--- src/rtl/triple_repeat_tx.sv ---
// Rate-1/3 repetition-code serializer: each data bit goes out LSB-first as three identical beats.
// Optional fault injection on one copy per triplet when TRIPLE_REPEAT_TX_ERR_INJECT_EN is defined.
module triple_repeat_tx #(
  parameter int unsigned NBITS = 8
) (
  input  logic             clk,
  input  logic             rst,
  input  logic             in_val,
  output logic             in_rdy,
  input  logic [NBITS-1:0] in_data,
`ifdef TRIPLE_REPEAT_TX_ERR_INJECT_EN
  input  logic             err_inj,
  input  logic [1:0]       err_pos,
`endif
  output logic             out_val,
  input  logic             out_rdy,
  output logic             out_bit,
  output logic             out_first,
  output logic             out_last
);

  localparam int unsigned IDX_W = $clog2(NBITS);
  localparam logic [IDX_W-1:0] LAST_IDX = IDX_W'(NBITS - 1);
  localparam logic [1:0] LAST_REP = 2'd2;

  typedef enum logic {
    IDLE,
    SEND
  } state_t;

  state_t             state_q, state_d;
  logic [NBITS-1:0]   shreg_q, shreg_d;
  logic [IDX_W-1:0]   bit_idx_q, bit_idx_d;
  logic [1:0]         rep_cnt_q, rep_cnt_d;
  logic               flip_c;
  logic               last_beat_c;
  logic               accept_c;

`ifdef TRIPLE_REPEAT_TX_ERR_INJECT_EN
  logic               inj_q, inj_d;
  logic [1:0]         pos_q, pos_d;
`endif

  assign last_beat_c = (state_q == SEND) && (bit_idx_q == LAST_IDX) && (rep_cnt_q == LAST_REP);
  // Ready in IDLE, or on a completing last beat so frames run back-to-back.
  assign in_rdy      = !rst && ((state_q == IDLE) || (last_beat_c && out_rdy));
  assign accept_c    = in_val && in_rdy;

`ifdef TRIPLE_REPEAT_TX_ERR_INJECT_EN
  assign flip_c = inj_q && (rep_cnt_q == pos_q);
`else
  assign flip_c = 1'b0;
`endif

  assign out_val   = (state_q == SEND);
  assign out_bit   = (state_q == SEND) && (shreg_q[0] ^ flip_c);
  assign out_first = (state_q == SEND) && (bit_idx_q == '0) && (rep_cnt_q == 2'd0);
  assign out_last  = last_beat_c;

  // Next-state and datapath update.
  always_comb begin
    state_d   = state_q;
    shreg_d   = shreg_q;
    bit_idx_d = bit_idx_q;
    rep_cnt_d = rep_cnt_q;
`ifdef TRIPLE_REPEAT_TX_ERR_INJECT_EN
    inj_d     = inj_q;
    pos_d     = pos_q;
`endif
    case (state_q)
      IDLE: begin
        if (accept_c) begin
          state_d   = SEND;
          shreg_d   = in_data;
          bit_idx_d = '0;
          rep_cnt_d = 2'd0;
`ifdef TRIPLE_REPEAT_TX_ERR_INJECT_EN
          inj_d     = err_inj && (err_pos != 2'd3);
          pos_d     = err_pos;
`endif
        end
      end
      SEND: begin
        if (out_rdy) begin
          if (last_beat_c) begin
            bit_idx_d = '0;
            rep_cnt_d = 2'd0;
            if (accept_c) begin
              shreg_d = in_data;
`ifdef TRIPLE_REPEAT_TX_ERR_INJECT_EN
              inj_d   = err_inj && (err_pos != 2'd3);
              pos_d   = err_pos;
`endif
            end else begin
              state_d = IDLE;
              shreg_d = '0;
`ifdef TRIPLE_REPEAT_TX_ERR_INJECT_EN
              inj_d   = 1'b0;
              pos_d   = 2'd0;
`endif
            end
          end else if (rep_cnt_q == LAST_REP) begin
            rep_cnt_d = 2'd0;
            shreg_d   = shreg_q >> 1;
            bit_idx_d = bit_idx_q + IDX_W'(1);
          end else begin
            rep_cnt_d = rep_cnt_q + 2'd1;
          end
        end
      end
      default: state_d = IDLE;
    endcase
  end

  // State register.
  always_ff @(posedge clk) begin
    if (rst) begin
      state_q   <= IDLE;
      shreg_q   <= '0;
      bit_idx_q <= '0;
      rep_cnt_q <= 2'd0;
`ifdef TRIPLE_REPEAT_TX_ERR_INJECT_EN
      inj_q     <= 1'b0;
      pos_q     <= 2'd0;
`endif
    end else begin
      state_q   <= state_d;
      shreg_q   <= shreg_d;
      bit_idx_q <= bit_idx_d;
      rep_cnt_q <= rep_cnt_d;
`ifdef TRIPLE_REPEAT_TX_ERR_INJECT_EN
      inj_q     <= inj_d;
      pos_q     <= pos_d;
`endif
    end
  end

endmodule

--- config.mk ---
export PLATFORM = asap7
export DESIGN_NAME = triple_repeat_tx
export DESIGN_NICKNAME = d
export VERILOG_FILES = /design/src/rtl/triple_repeat_tx.sv
export SDC_FILE = /design/constraint.sdc
export NUM_CORES = 1
export LEC_CHECK = 0
export ABC_CLOCK_PERIOD_IN_PS = 215
export BUFFER_PORTS_ARGS = -buffer_cell BUFx2_ASAP7_75t_R
export CAP_MARGIN = 10
export CORE_ASPECT_RATIO = 0.9
export CORE_MARGIN = 1
export CORE_UTILIZATION = 53
export CORNER = BC
export DETAILED_ROUTE_END_ITERATION = 16
export PLACE_DENSITY = 0.84
export SYNTH_ARGS = -nofsm -noshare
export SYNTH_HDL_FRONTEND = slang
export SYNTH_SLANG_ARGS = --single-unit
--- constraint.sdc ---
# times in ps, capacitances in fF
create_clock -name clk -period 215 [get_ports clk]
set_input_delay 53.75 -clock clk [delete_from_list [all_inputs] [get_ports clk]]
set_output_delay 53.75 -clock clk [all_outputs]
set_load 1 [all_outputs]
Word-level counts from Yosys, hierarchy flattened
Index checks and enable logic that the tools add are counted.
{"block": "classes", "add_sub_neg": 2, "n_eq_ne": 5, "mux": 20, "bitwise_logic": 1, "reduce_logical": 14}
{"operator": "2-to-1 mux 8 bit", "count": 5}
{"operator": "case mux 8 bit (2 select lines)", "count": 1}
{"operator": "2-to-1 mux 3 bit", "count": 4}
{"operator": "logical AND 1 bit", "count": 8}
{"operator": "2-to-1 mux 2 bit", "count": 4}
{"operator": "case mux 3 bit (2 select lines)", "count": 1}
{"operator": "!= test 2 bit, second input constant", "count": 2}
{"operator": "case mux 2 bit (2 select lines)", "count": 1}
{"operator": "adder 3 x 1 -> 3 bit, second input constant", "count": 1}
{"operator": "== test 3 bit, second input constant", "count": 1}
{"operator": "zero test 3 bit", "count": 1}
{"operator": "2-to-1 mux 1 bit", "count": 3}
{"operator": "!= test 3 x 1 -> 1 bit, second input constant", "count": 1}
{"operator": "AND reduction 3 bit", "count": 1}
{"operator": "adder 2 x 1 -> 2 bit, second input constant", "count": 1}
{"operator": "== test 2 bit, second input constant", "count": 1}
{"operator": "zero test 2 bit", "count": 1}
{"operator": "case mux 1 bit (2 select lines)", "count": 1}
{"operator": "AND reduction 2 bit", "count": 1}
{"operator": "zero test 1 bit", "count": 1}
{"operator": "logical OR 1 bit", "count": 1}
{"operator": "NOT 1 bit", "count": 1}
{"block": "totals", "regBits": 14, "inputBits": 12, "output_inout_bits": 5, "wordCells": 46}

Depth between registers and ports, before layout
Gate-level depths: netlist of run 1.
{"block": "logic_depth", "ltp_word": 11, "depth_mapped": 7, "mapped_depth_nobuf": 5}

Least setup slack after synthesis of run 1
OpenSTA, ideal clock, no wires.
{"block": "synth_path", "path_type": "flip-flop to output port", "start": "reg bit_idx_q[0]", "end": "out in_rdy", "arrival_time_ps": 135.1, "t_required_ps": 161.2, "slack_ps": 26.1, "stages_incl_launch_ff": 5, "n_path_buf": 0, "cell_sequence": "DFFHQNx1 OR4x1 OR3x2 NAND2x1 AND2x2"}
{"block": "synth_via", "elab_chain_len": 6}
{"item": "start, declared", "line_no": "33", "text": "logic [IDX_W-1:0] bit_idx_q, bit_idx_d;"}
{"item": "start signal, assigned", "line_no": "129", "text": "bit_idx_q <= bit_idx_d;"}
{"item": "== test 3 bit", "line_no": "44", "text": "assign last_beat_c = (state_q == SEND) && (bit_idx_q == LAST_IDX) && (rep_cnt_q == LAST_REP);"}
{"item": "logical AND 1 bit (2 in series)", "line_no": "44"}
{"item": "logical AND 1 bit", "line_no": "46", "text": "assign in_rdy = !rst && ((state_q == IDLE) || (last_beat_c && out_rdy));"}
{"item": "logical OR 1 bit", "line_no": "46"}
{"item": "logical AND 1 bit", "line_no": "46"}
{"item": "end, declared", "line_no": "9", "text": "output logic in_rdy,"}
Every way passes these cells.

Worst setup path after layout of run 1
{"block": "layout_path", "start": "reg bit_idx_q[1]", "end": "out out_last"}
{"block": "layout_via", "elab_chain_len": 3}
{"item": "== test 3 bit", "line_no": "44"}
{"item": "logical AND 1 bit (2 in series)", "line_no": "44"}
{"item": "end, declared", "line_no": "19", "text": "output logic out_last"}
Every way passes these cells.

==> flow_summary.yaml, run 1 <==
status:
  status: "complete, but fails checks"
  violations: "setup timing"
worst_setup_path:
  critPathMaxStageDelay_ps: 40
  r2r-start: "bit_idx_q[1]"
  path_cells: "OR4x1, BUFx3, BUFx3, NOR2x1, AND2x2, BUFx2"
  cp_slowest_cell: "DFFHQNx1"
  crit_cells: 6
  r2r_end: "shreg_q[3]"
  endpoint_kind: "output pin"
  worstRegToRegCells: 6
  crit_buf_inv: 3
  critPathMostFrequentCell: "BUFx3"
  path_max_fanout: 2
  rrSetupSlack_ps: 28
  crit_type: "flop to output pin"
  startpoint_type: "flop"
  cp.required_ps: 161
  path_delay_family: "simple AND/OR/NAND/NOR gates"
  critPathLaunch: "bit_idx_q[1]"
  worstPathArrival_ps: 170
logic_synthesis:
  synth_cell_type_count: 26
  synth_fa_ha_area_share_pct: 0
  netlist_area_um2: 10.9
  synth-seq-area-share_pct: 37.4
  ys.flop_type: "DFFHQNx1"
  synth_xor_area_share_pct: 0
  synthSimpleGateAreaFrac_pct: 22.2
  synthCells: 87
  syn_area_per_cell_um2: 0.125
  syn-num-nets: 99
  synth_compound_area_share_pct: 27.5
  yosysWarnings: 1
  synth-async-reset-ratio_pct: 0
  ys_ff_latch: 14
  synth_comb_area_leader: "compound AO/OA/AOI/OAI gates"
place:
  globalplace.congestion: 0.473
  place_hpwl_um: 149
  io_buffers: 16
route:
  firstDrtPassIters: 4
  drc: 0
  drt-total-wl_um: 208
  ant_nets: 0
  num_vias: 914
  routed_via_density: 6.30
  first_iter_violations: 35
  post_drt_wl_per_cell_um: 1.43
clock_network:
  cts.sinks: 14
  postCtsHoldBufs: 0
  numCtsBuffers: 3
  cts_tree: "done"
  h-tree-depth: 1
  path_clk_slew_ps: 20
  clk_path_buf_depth: 2
  clock_latency_ps: 32
  cts-root-buf: "BUFx2"
flow_run:
  cap_viol_max_count: 0
floorplanning:
  die_w_um: 6.78
  coreArea_um2: 19.2
  die_y_um: 6.30
  ios: 17
  start_util_pct: 56.7
  dieArea_um2: 42.7
  rows: 15
timing:
  tightest_slew_ps: 56.7
  tns_ps: -17.5
  report.final.slew_viol_count: 0
  hold_violations: 0
  rsz0062_at_grt: "true"
  finalClockSkew_ps: 1.87
  setup_viol: 2
  max_slew_margin_pct: 82.3
  post-route-period-util_pct: 104
  fin_crit_ps: 224
  layout_setup_ws_ps: -8.87
  max_freq_mhz: 4470
  worst_hold_slack_ps: 35.1
finish:
  drive_gt1_share_pct: 47.0
  nets: 128
  area.growth.synth_to_final_pct: 27.4
  layout_commonest_cell: "BUFx2"
  final_cell_mix: "18 x BUFx2, 17 x INVx1, 14 x DFFHQNx1"
  fill_cells: 95
  final_util_pct: 72.2
  seq_area_um2: 4.08
  multiInputGateArea_um2: 5.42
  diodes: 0
grt:
  grt_pass1_vias: 862
  gr-total-overflow: 0
  groute.usage.overall_pct: 6.34
  grt_pass1_wl_um: 345
  grt_max_degree: 13
worst_hold_path:
  hp-start: "in_val"
  hp-class: "primary input to flop"
  min_path_cells: 3
  hold_end: "out_val"
power_and_ir_drop:
  p_per_area_nw_per_um2: 15100
  ir_worst_vdd_mv: 5.49
  leakagePower_nw: 9.05
-- cell type report --
class / instances / area share, %
clock buffers: 4 / 2.41
inverters: 19 / 6.82
multi-input cells: 50 / 39.0
flip-flops and latches: 14 / 29.4
well taps: 30 / 6.30
repair buffers: 28 / 16.1
-- kinds of logic (layout without fill, tap and decap cells) --
kind of cell	count (synthesis)	count (layout)
DFF	14	14
AOI/OAI and AO/OA	25	25
and+or+nand+nor	25	25
buffers and inverters	23	51
-- cells in the mapped netlist, types with 2 or more instances --
| library cell | instances | share of area (%) |
|---|---|---|
| INVx1 | 17 | 6.8 |
| AND2x2 | 3 | 2.4 |
| OA21x2 | 3 | 2.8 |
| NAND2x1 | 3 | 2.4 |
| AO221x1 | 7 | 9.4 |
| AO21x1 | 3 | 2.4 |
| DFFHQNx1 | 14 | 37 |
| NOR2x1 | 6 | 4.8 |
| AND4x2 | 2 | 2.1 |
| AO32x1 | 2 | 2.1 |
| OA211x2 | 7 | 7.5 |
| BUFx6f | 2 | 2.7 |
| AND3x1 | 2 | 1.6 |
| OR4x1 | 4 | 3.7 |
-- worst reg2reg max path, stage delays in order (launching register included) --
cell and delay [ps]:
DFFHQNx1 40, OR4x1 32, OR3x2 28, BUFx3 14
OAI21x1 20, AO221x1 26, OA211x2 20
-- power by group --
group	switching, mW	internal [mW]
logic	0.0182	0.0196
registers	0.00356	0.104
clock network	0.0343	0.0300
total	0.0560	0.154
-- stage by stage --
stage | worst slack (ps) | total power [mW] | std cells | cell area (um2)
after global placement | 18.2 | 0.148 | 134 | 12.9
after detailed placement | 17.1 | 0.148 | 134 | 12.9
final | -8.87 | 0.210 | 145 | 13.9
after CTS | -8.39 | 0.209 | 142 | 13.6
after floorplan | 26.1 | 0.139 | 87 | 10.9
after global routing | -12.7 | 0.214 | 145 | 13.9
-- registers in the layout, summed over array words and instances, names as in the netlist --
signal and cells:
bit_idx_q 3, out_val 1, rep_cnt_q 2, shreg_q 8
-- repair_timing --
item                       CTS  global route
setup buffers                4             3
resized for setup            1             0
setup endpoints to repair    1             2
pin swaps                    4             2
-- per-layer routing --
layer | up-vias | track usage (%) | part of all wire (%) | routed length, um
M1 | 362 | - | - | -
M2 | 457 | 13.9 | 32 | 66
M3 | 80 | 11.0 | 46 | 96
M4 | 15 | 2.78 | 14 | 30
M5 | 0 | 3.83 | 7.7 | 16
M6 | 0 | 0 | 0 | 0
M7 | - | 0 | 0 | 0
-- worst max path at each step --
stage | to | slack (ps)
final | out_last | -9
after global routing | in_rdy | -13
after CTS | in_rdy | -8
after detailed placement | in_rdy | 17
after global placement | in_rdy | 18
after floorplan | in_rdy | 26
Power figures use the tool's default switching activity.
==> inputs of run 2 (changes only) <==
- CTS_CLUSTER_DIAMETER: not set -> 8
- SETUP_SLACK_MARGIN: not set -> 40.0
==> run 2 against run 1 <==
The run still ends with setup timing unresolved. Wire length rose by 14%. Cell count rose by 3.4%. Non-clock buffer count rose by 5. Sequential power about the same. Critical path type unchanged. Largest cell class unchanged. Highest routed layer unchanged.
==> flow_summary.yaml, run 2 (same netlist as run 1, synthesis figures left out) <==
timing:
  rsz0062_at_grt: "true"
  tns_ps: -10.5
  report.final.slew_viol_count: 0
  layout_setup_ws_ps: -10.5
  max_freq_mhz: 4430
  hold_violations: 0
  fin_crit_ps: 226
  post-route-period-util_pct: 105
  max_slew_margin_pct: 87.2
  tightest_slew_ps: 40.9
  setup_viol: 1
  finalClockSkew_ps: 2.32
floorplanning:
  rows: 15
  ios: 17
  coreArea_um2: 19.2
  dieArea_um2: 42.7
  die_y_um: 6.30
  start_util_pct: 56.7
  die_w_um: 6.78
power_and_ir_drop:
  p_per_area_nw_per_um2: 14500
  ir_worst_vdd_mv: 5.48
  leakagePower_nw: 10.4
status:
  status: "complete, but fails checks"
  violations: "setup timing"
grt:
  gr-total-overflow: 0
  grt_pass1_vias: 908
  groute.usage.overall_pct: 6.62
  grt_max_degree: 11
  grt_pass1_wl_um: 364
clock_network:
  cts_tree: "done"
  cts.sinks: 14
  clk_path_buf_depth: 2
  h-tree-depth: 1
  cts-root-buf: "BUFx2"
  postCtsHoldBufs: 0
  path_clk_slew_ps: 20
  clock_latency_ps: 32
  numCtsBuffers: 3
worst_setup_path:
  endpoint_kind: "output pin"
  path_delay_family: "simple AND/OR/NAND/NOR gates"
  r2r-start: "bit_idx_q[0]"
  critPathLaunch: "bit_idx_q[0]"
  cp_slowest_cell: "DFFHQNx2"
  worstPathArrival_ps: 172
  path_cells: "OR4x1, OR3x2, NAND2x1, AND2x2, BUFx3"
  cp.required_ps: 161
  crit_buf_inv: 1
  startpoint_type: "flop"
  critPathMaxStageDelay_ps: 45
  path_max_fanout: 2
  crit_type: "flop to output pin"
finish:
  final_cell_mix: "18 x BUFx3, 17 x INVx1, 15 x BUFx2"
  nets: 133
  layout_commonest_cell: "BUFx3"
  diodes: 0
  seq_area_um2: 4.11
  fin_area_um2: 14.8
  fill_cells: 102
  top_register: "shreg_q"
  area.growth.synth_to_final_pct: 36.1
  stdcell_count: 150
  multiInputGateArea_um2: 5.69
  largest_register_ffs: 8
  reg_top3: "shreg_q (8), bit_idx_q (3), rep_cnt_q (2)"
  drive_gt1_share_pct: 52.5
worst_hold_path:
  hp-class: "primary input to flop"
  hp-start: "in_val"
flow_run:
  cap_viol_max_count: 0
place:
  dp_cells: 134
  place_hpwl_um: 154
  dpl_cell_area_um2: 13.0
  io_buffers: 16
  globalplace.congestion: 0.482
route:
  drt-total-wl_um: 237
  num_vias: 962
  ant_nets: 0
  post_drt_wl_per_cell_um: 1.58
  first_iter_violations: 53
  drc: 0
  routed_via_density: 6.41
  firstDrtPassIters: 2
-- run 2: layout make-up --
type                    count  share of cell area (%)
repair buffers             33                    19.4
inverters                  19                    6.39
well taps                  30                    5.89
clock buffers               4                    2.26
multi-input cells          50                    38.3
flip-flops and latches     14                    27.7
-- run 2: report_power, final --
part / total, mW / internal [mW] / switching (mW) / leakage [nW]
combinational: 0.0431 / 0.0232 / 0.0198 / 7.77
sequential: 0.108 / 0.104 / 0.00365 / 2.37
clock: 0.0639 / 0.0300 / 0.0338 / 0.217
-- run 2: path summary, 6_finish.rpt --
check	to	slack [ps]	cells past startpoint
setup / recovery	in_rdy	-11	5
hold / removal	out_val	38	3
setup reg to reg	shreg_q[4]	30	6
hold reg to reg	shreg_q[7]	51	2
-- run 2: timing repair --
item | 4_1_cts | 5_1_grt
setup buffers | 7 | 5
gates resized for setup | 7 | 4
setup endpoints to repair | 13 | 12
pin swaps | 6 | 5
-- run 2: worst reg2reg max path, stage delays in order (launching register included) --
cell and delay [ps]:
DFFHQNx2 45, OR4x1 29, OR3x2 28, BUFx3 14, OAI21x1 19, AO221x1 22
OA211x2 20
-- run 2: stage by stage --
stage	power [mW]	util (%)	worst slack [ps]	hold WS, ps
6_report	0.215	77.1	-10.5	38.3
5_1_grt	0.220	77.1	-14.6	38.3
4_1_cts	0.214	73.9	-11.8	37.4
3_5_place_dp	0.148	67.3	17.0	50.5
3_3_place_gp	0.148	67.3	18.7	48.2
2_1_floorplan	0.140	-	28.1	47.8
-- run 2: layer usage --
layer	vias up	routed length (um)	track usage, %
M1	372	-	-
M7	-	0	0
M3	63	113	11.9
M2	511	88	15.1
M6	0	0	0
M5	0	12	3.24
M4	16	22	2.37
==> inputs of run 3 (changes only) <==
- CORE_ASPECT_RATIO: 0.9 -> not set
- CORE_UTILIZATION: 53 -> 50
- PLACE_DENSITY: 0.84 -> 0.81
==> run 3 against run 2 <==
The flow still finishes with violations (setup timing). Die area is 4.1% higher. Sequential share of layout area is 0.054 points lower. Utilization down 7.4 points. Register-to-register slack barely moved. Cell count grew 2.0%. Clock power hardly changed. Critical path type unchanged. Combinational power hardly changed. Clock skew shrank 0.56 ps. Largest cell class unchanged.
==> flow_summary.yaml, run 3 (same netlist as run 1, synthesis figures left out) <==
timing:
  rsz0062_at_grt: "true"
  tns_ps: -14.3
  max_slew_margin_pct: 88.0
  fin_crit_ps: 224
  max_freq_mhz: 4470
  finalClockSkew_ps: 1.75
  setup_viol: 2
  hold_violations: 0
  post-route-period-util_pct: 104
  worst_hold_slack_ps: 37.2
  tightest_slew_ps: 38.4
  layout_setup_ws_ps: -8.74
  report.final.slew_viol_count: 0
clock_network:
  clock_latency_ps: 32
  path_clk_slew_ps: 19
  cts-root-buf: "BUFx2"
  postCtsHoldBufs: 0
  h-tree-depth: 1
  cts_tree: "done"
  numCtsBuffers: 3
  clk_path_buf_depth: 2
  cts.sinks: 14
place:
  io_buffers: 16
  dpl_cell_area_um2: 13.1
  globalplace.congestion: 0.488
  pre_cts_ws_ps: 17.4
  place_hpwl_um: 151
  dp_cells: 138
floorplanning:
  rows: 17
  dieArea_um2: 44.5
  coreArea_um2: 21.3
  die_w_um: 6.67
  start_util_pct: 51.2
  die_y_um: 6.67
  ios: 17
worst_setup_path:
  crit_type: "flop to output pin"
  cp.required_ps: 161
  cp_slowest_cell: "DFFHQNx2"
  path_delay_family: "simple AND/OR/NAND/NOR gates"
  crit_buf_inv: 1
  worstPathArrival_ps: 170
  critPathMaxStageDelay_ps: 45
  path_max_fanout: 2
  path_cells: "OR4x1, OR3x2, NAND2x1, AND2x2, BUFx3"
  startpoint_type: "flop"
  endpoint_kind: "output pin"
finish:
  diodes: 0
  reg_top3: "shreg_q (8), bit_idx_q (3), rep_cnt_q (2)"
  fin_area_um2: 14.9
  nets: 132
  largest_register_ffs: 8
  layout_commonest_cell: "INVx1"
  final_util_pct: 69.8
  seq_area_um2: 4.11
  top_register: "shreg_q"
  area.growth.synth_to_final_pct: 36.4
  stdcell_count: 153
  fill_cells: 108
  multiInputGateArea_um2: 5.73
  final_cell_mix: "17 x INVx1, 16 x BUFx2, 14 x BUFx3"
  drive_gt1_share_pct: 52.1
grt:
  gr-total-overflow: 0
  grt_pass1_wl_um: 365
  grt_pass1_vias: 865
  groute.usage.overall_pct: 6.71
  grt_max_degree: 12
route:
  routed_via_density: 5.90
  num_vias: 903
  drt-total-wl_um: 236
  drc: 0
  first_iter_violations: 9
  post_drt_wl_per_cell_um: 1.54
  ant_nets: 0
  firstDrtPassIters: 4
power_and_ir_drop:
  leakagePower_nw: 10.4
  p_per_area_nw_per_um2: 14400
  total_power_uw: 215
  ir_worst_vdd_mv: 6.58
flow_run:
  cap_viol_max_count: 0
worst_hold_path:
  hp-class: "primary input to flop"
status:
  status: "complete, but fails checks"
  violations: "setup timing"
[run 3: worst reg2reg max path: cells and delay by family, from the launching register on]
kind	cells	stage delay, ps
AO/OA/AOI/OAI	3	62
buffers and inverters	1	14
flip-flops	1	45
AND/OR/NAND/NOR	2	56
[run 3: metal layers]
layer / routed length [um] / GRT usage [%] / vias up
M7: 0 / 0 / -
M6: 0 / 0 / 0
M5: 13 / 2.69 / 0
M4: 24 / 2.82 / 17
M3: 126 / 14.2 / 61
M2: 72 / 13.1 / 454
M1: - / - / 371
[run 3: what timing repair did]
item	4_1_cts	5_1_grt
setup buffers	8	2
gates resized for setup	9	2
pin swaps	18	14
endpoints found under the setup margin	13	12
cloned	0	1
[run 3: cell type report]
| type | instances | share of cell area [%] |
|---|---|---|
| Sequential cell | 14 | 27.6 |
| Multi-Input combinational cell | 51 | 38.5 |
| Inverter | 19 | 6.37 |
| Clock buffer | 4 | 2.25 |
| Timing Repair Buffer | 31 | 18.5 |
| Tap cell | 34 | 6.67 |
[run 3: worst paths after layout]
path	endpoint	start	slack (ps)	depth (start not counted)
worst max-delay path	in_rdy	bit_idx_q[0]	-9	5
worst min-delay path	out_val	in_val	37	3
worst max register to register	shreg_q[4]	bit_idx_q[0]	32	6
worst min register to register	shreg_q[7]	shreg_q[7]	50	2
[run 3: report_power, final]
group | switching (mW) | leakage, nW | total [mW] | internal (mW)
Sequential | 0.00352 | 2.37 | 0.108 | 0.104
Combinational | 0.0201 | 7.77 | 0.0432 | 0.0231
Clock | 0.0336 | 0.217 | 0.0637 | 0.0300
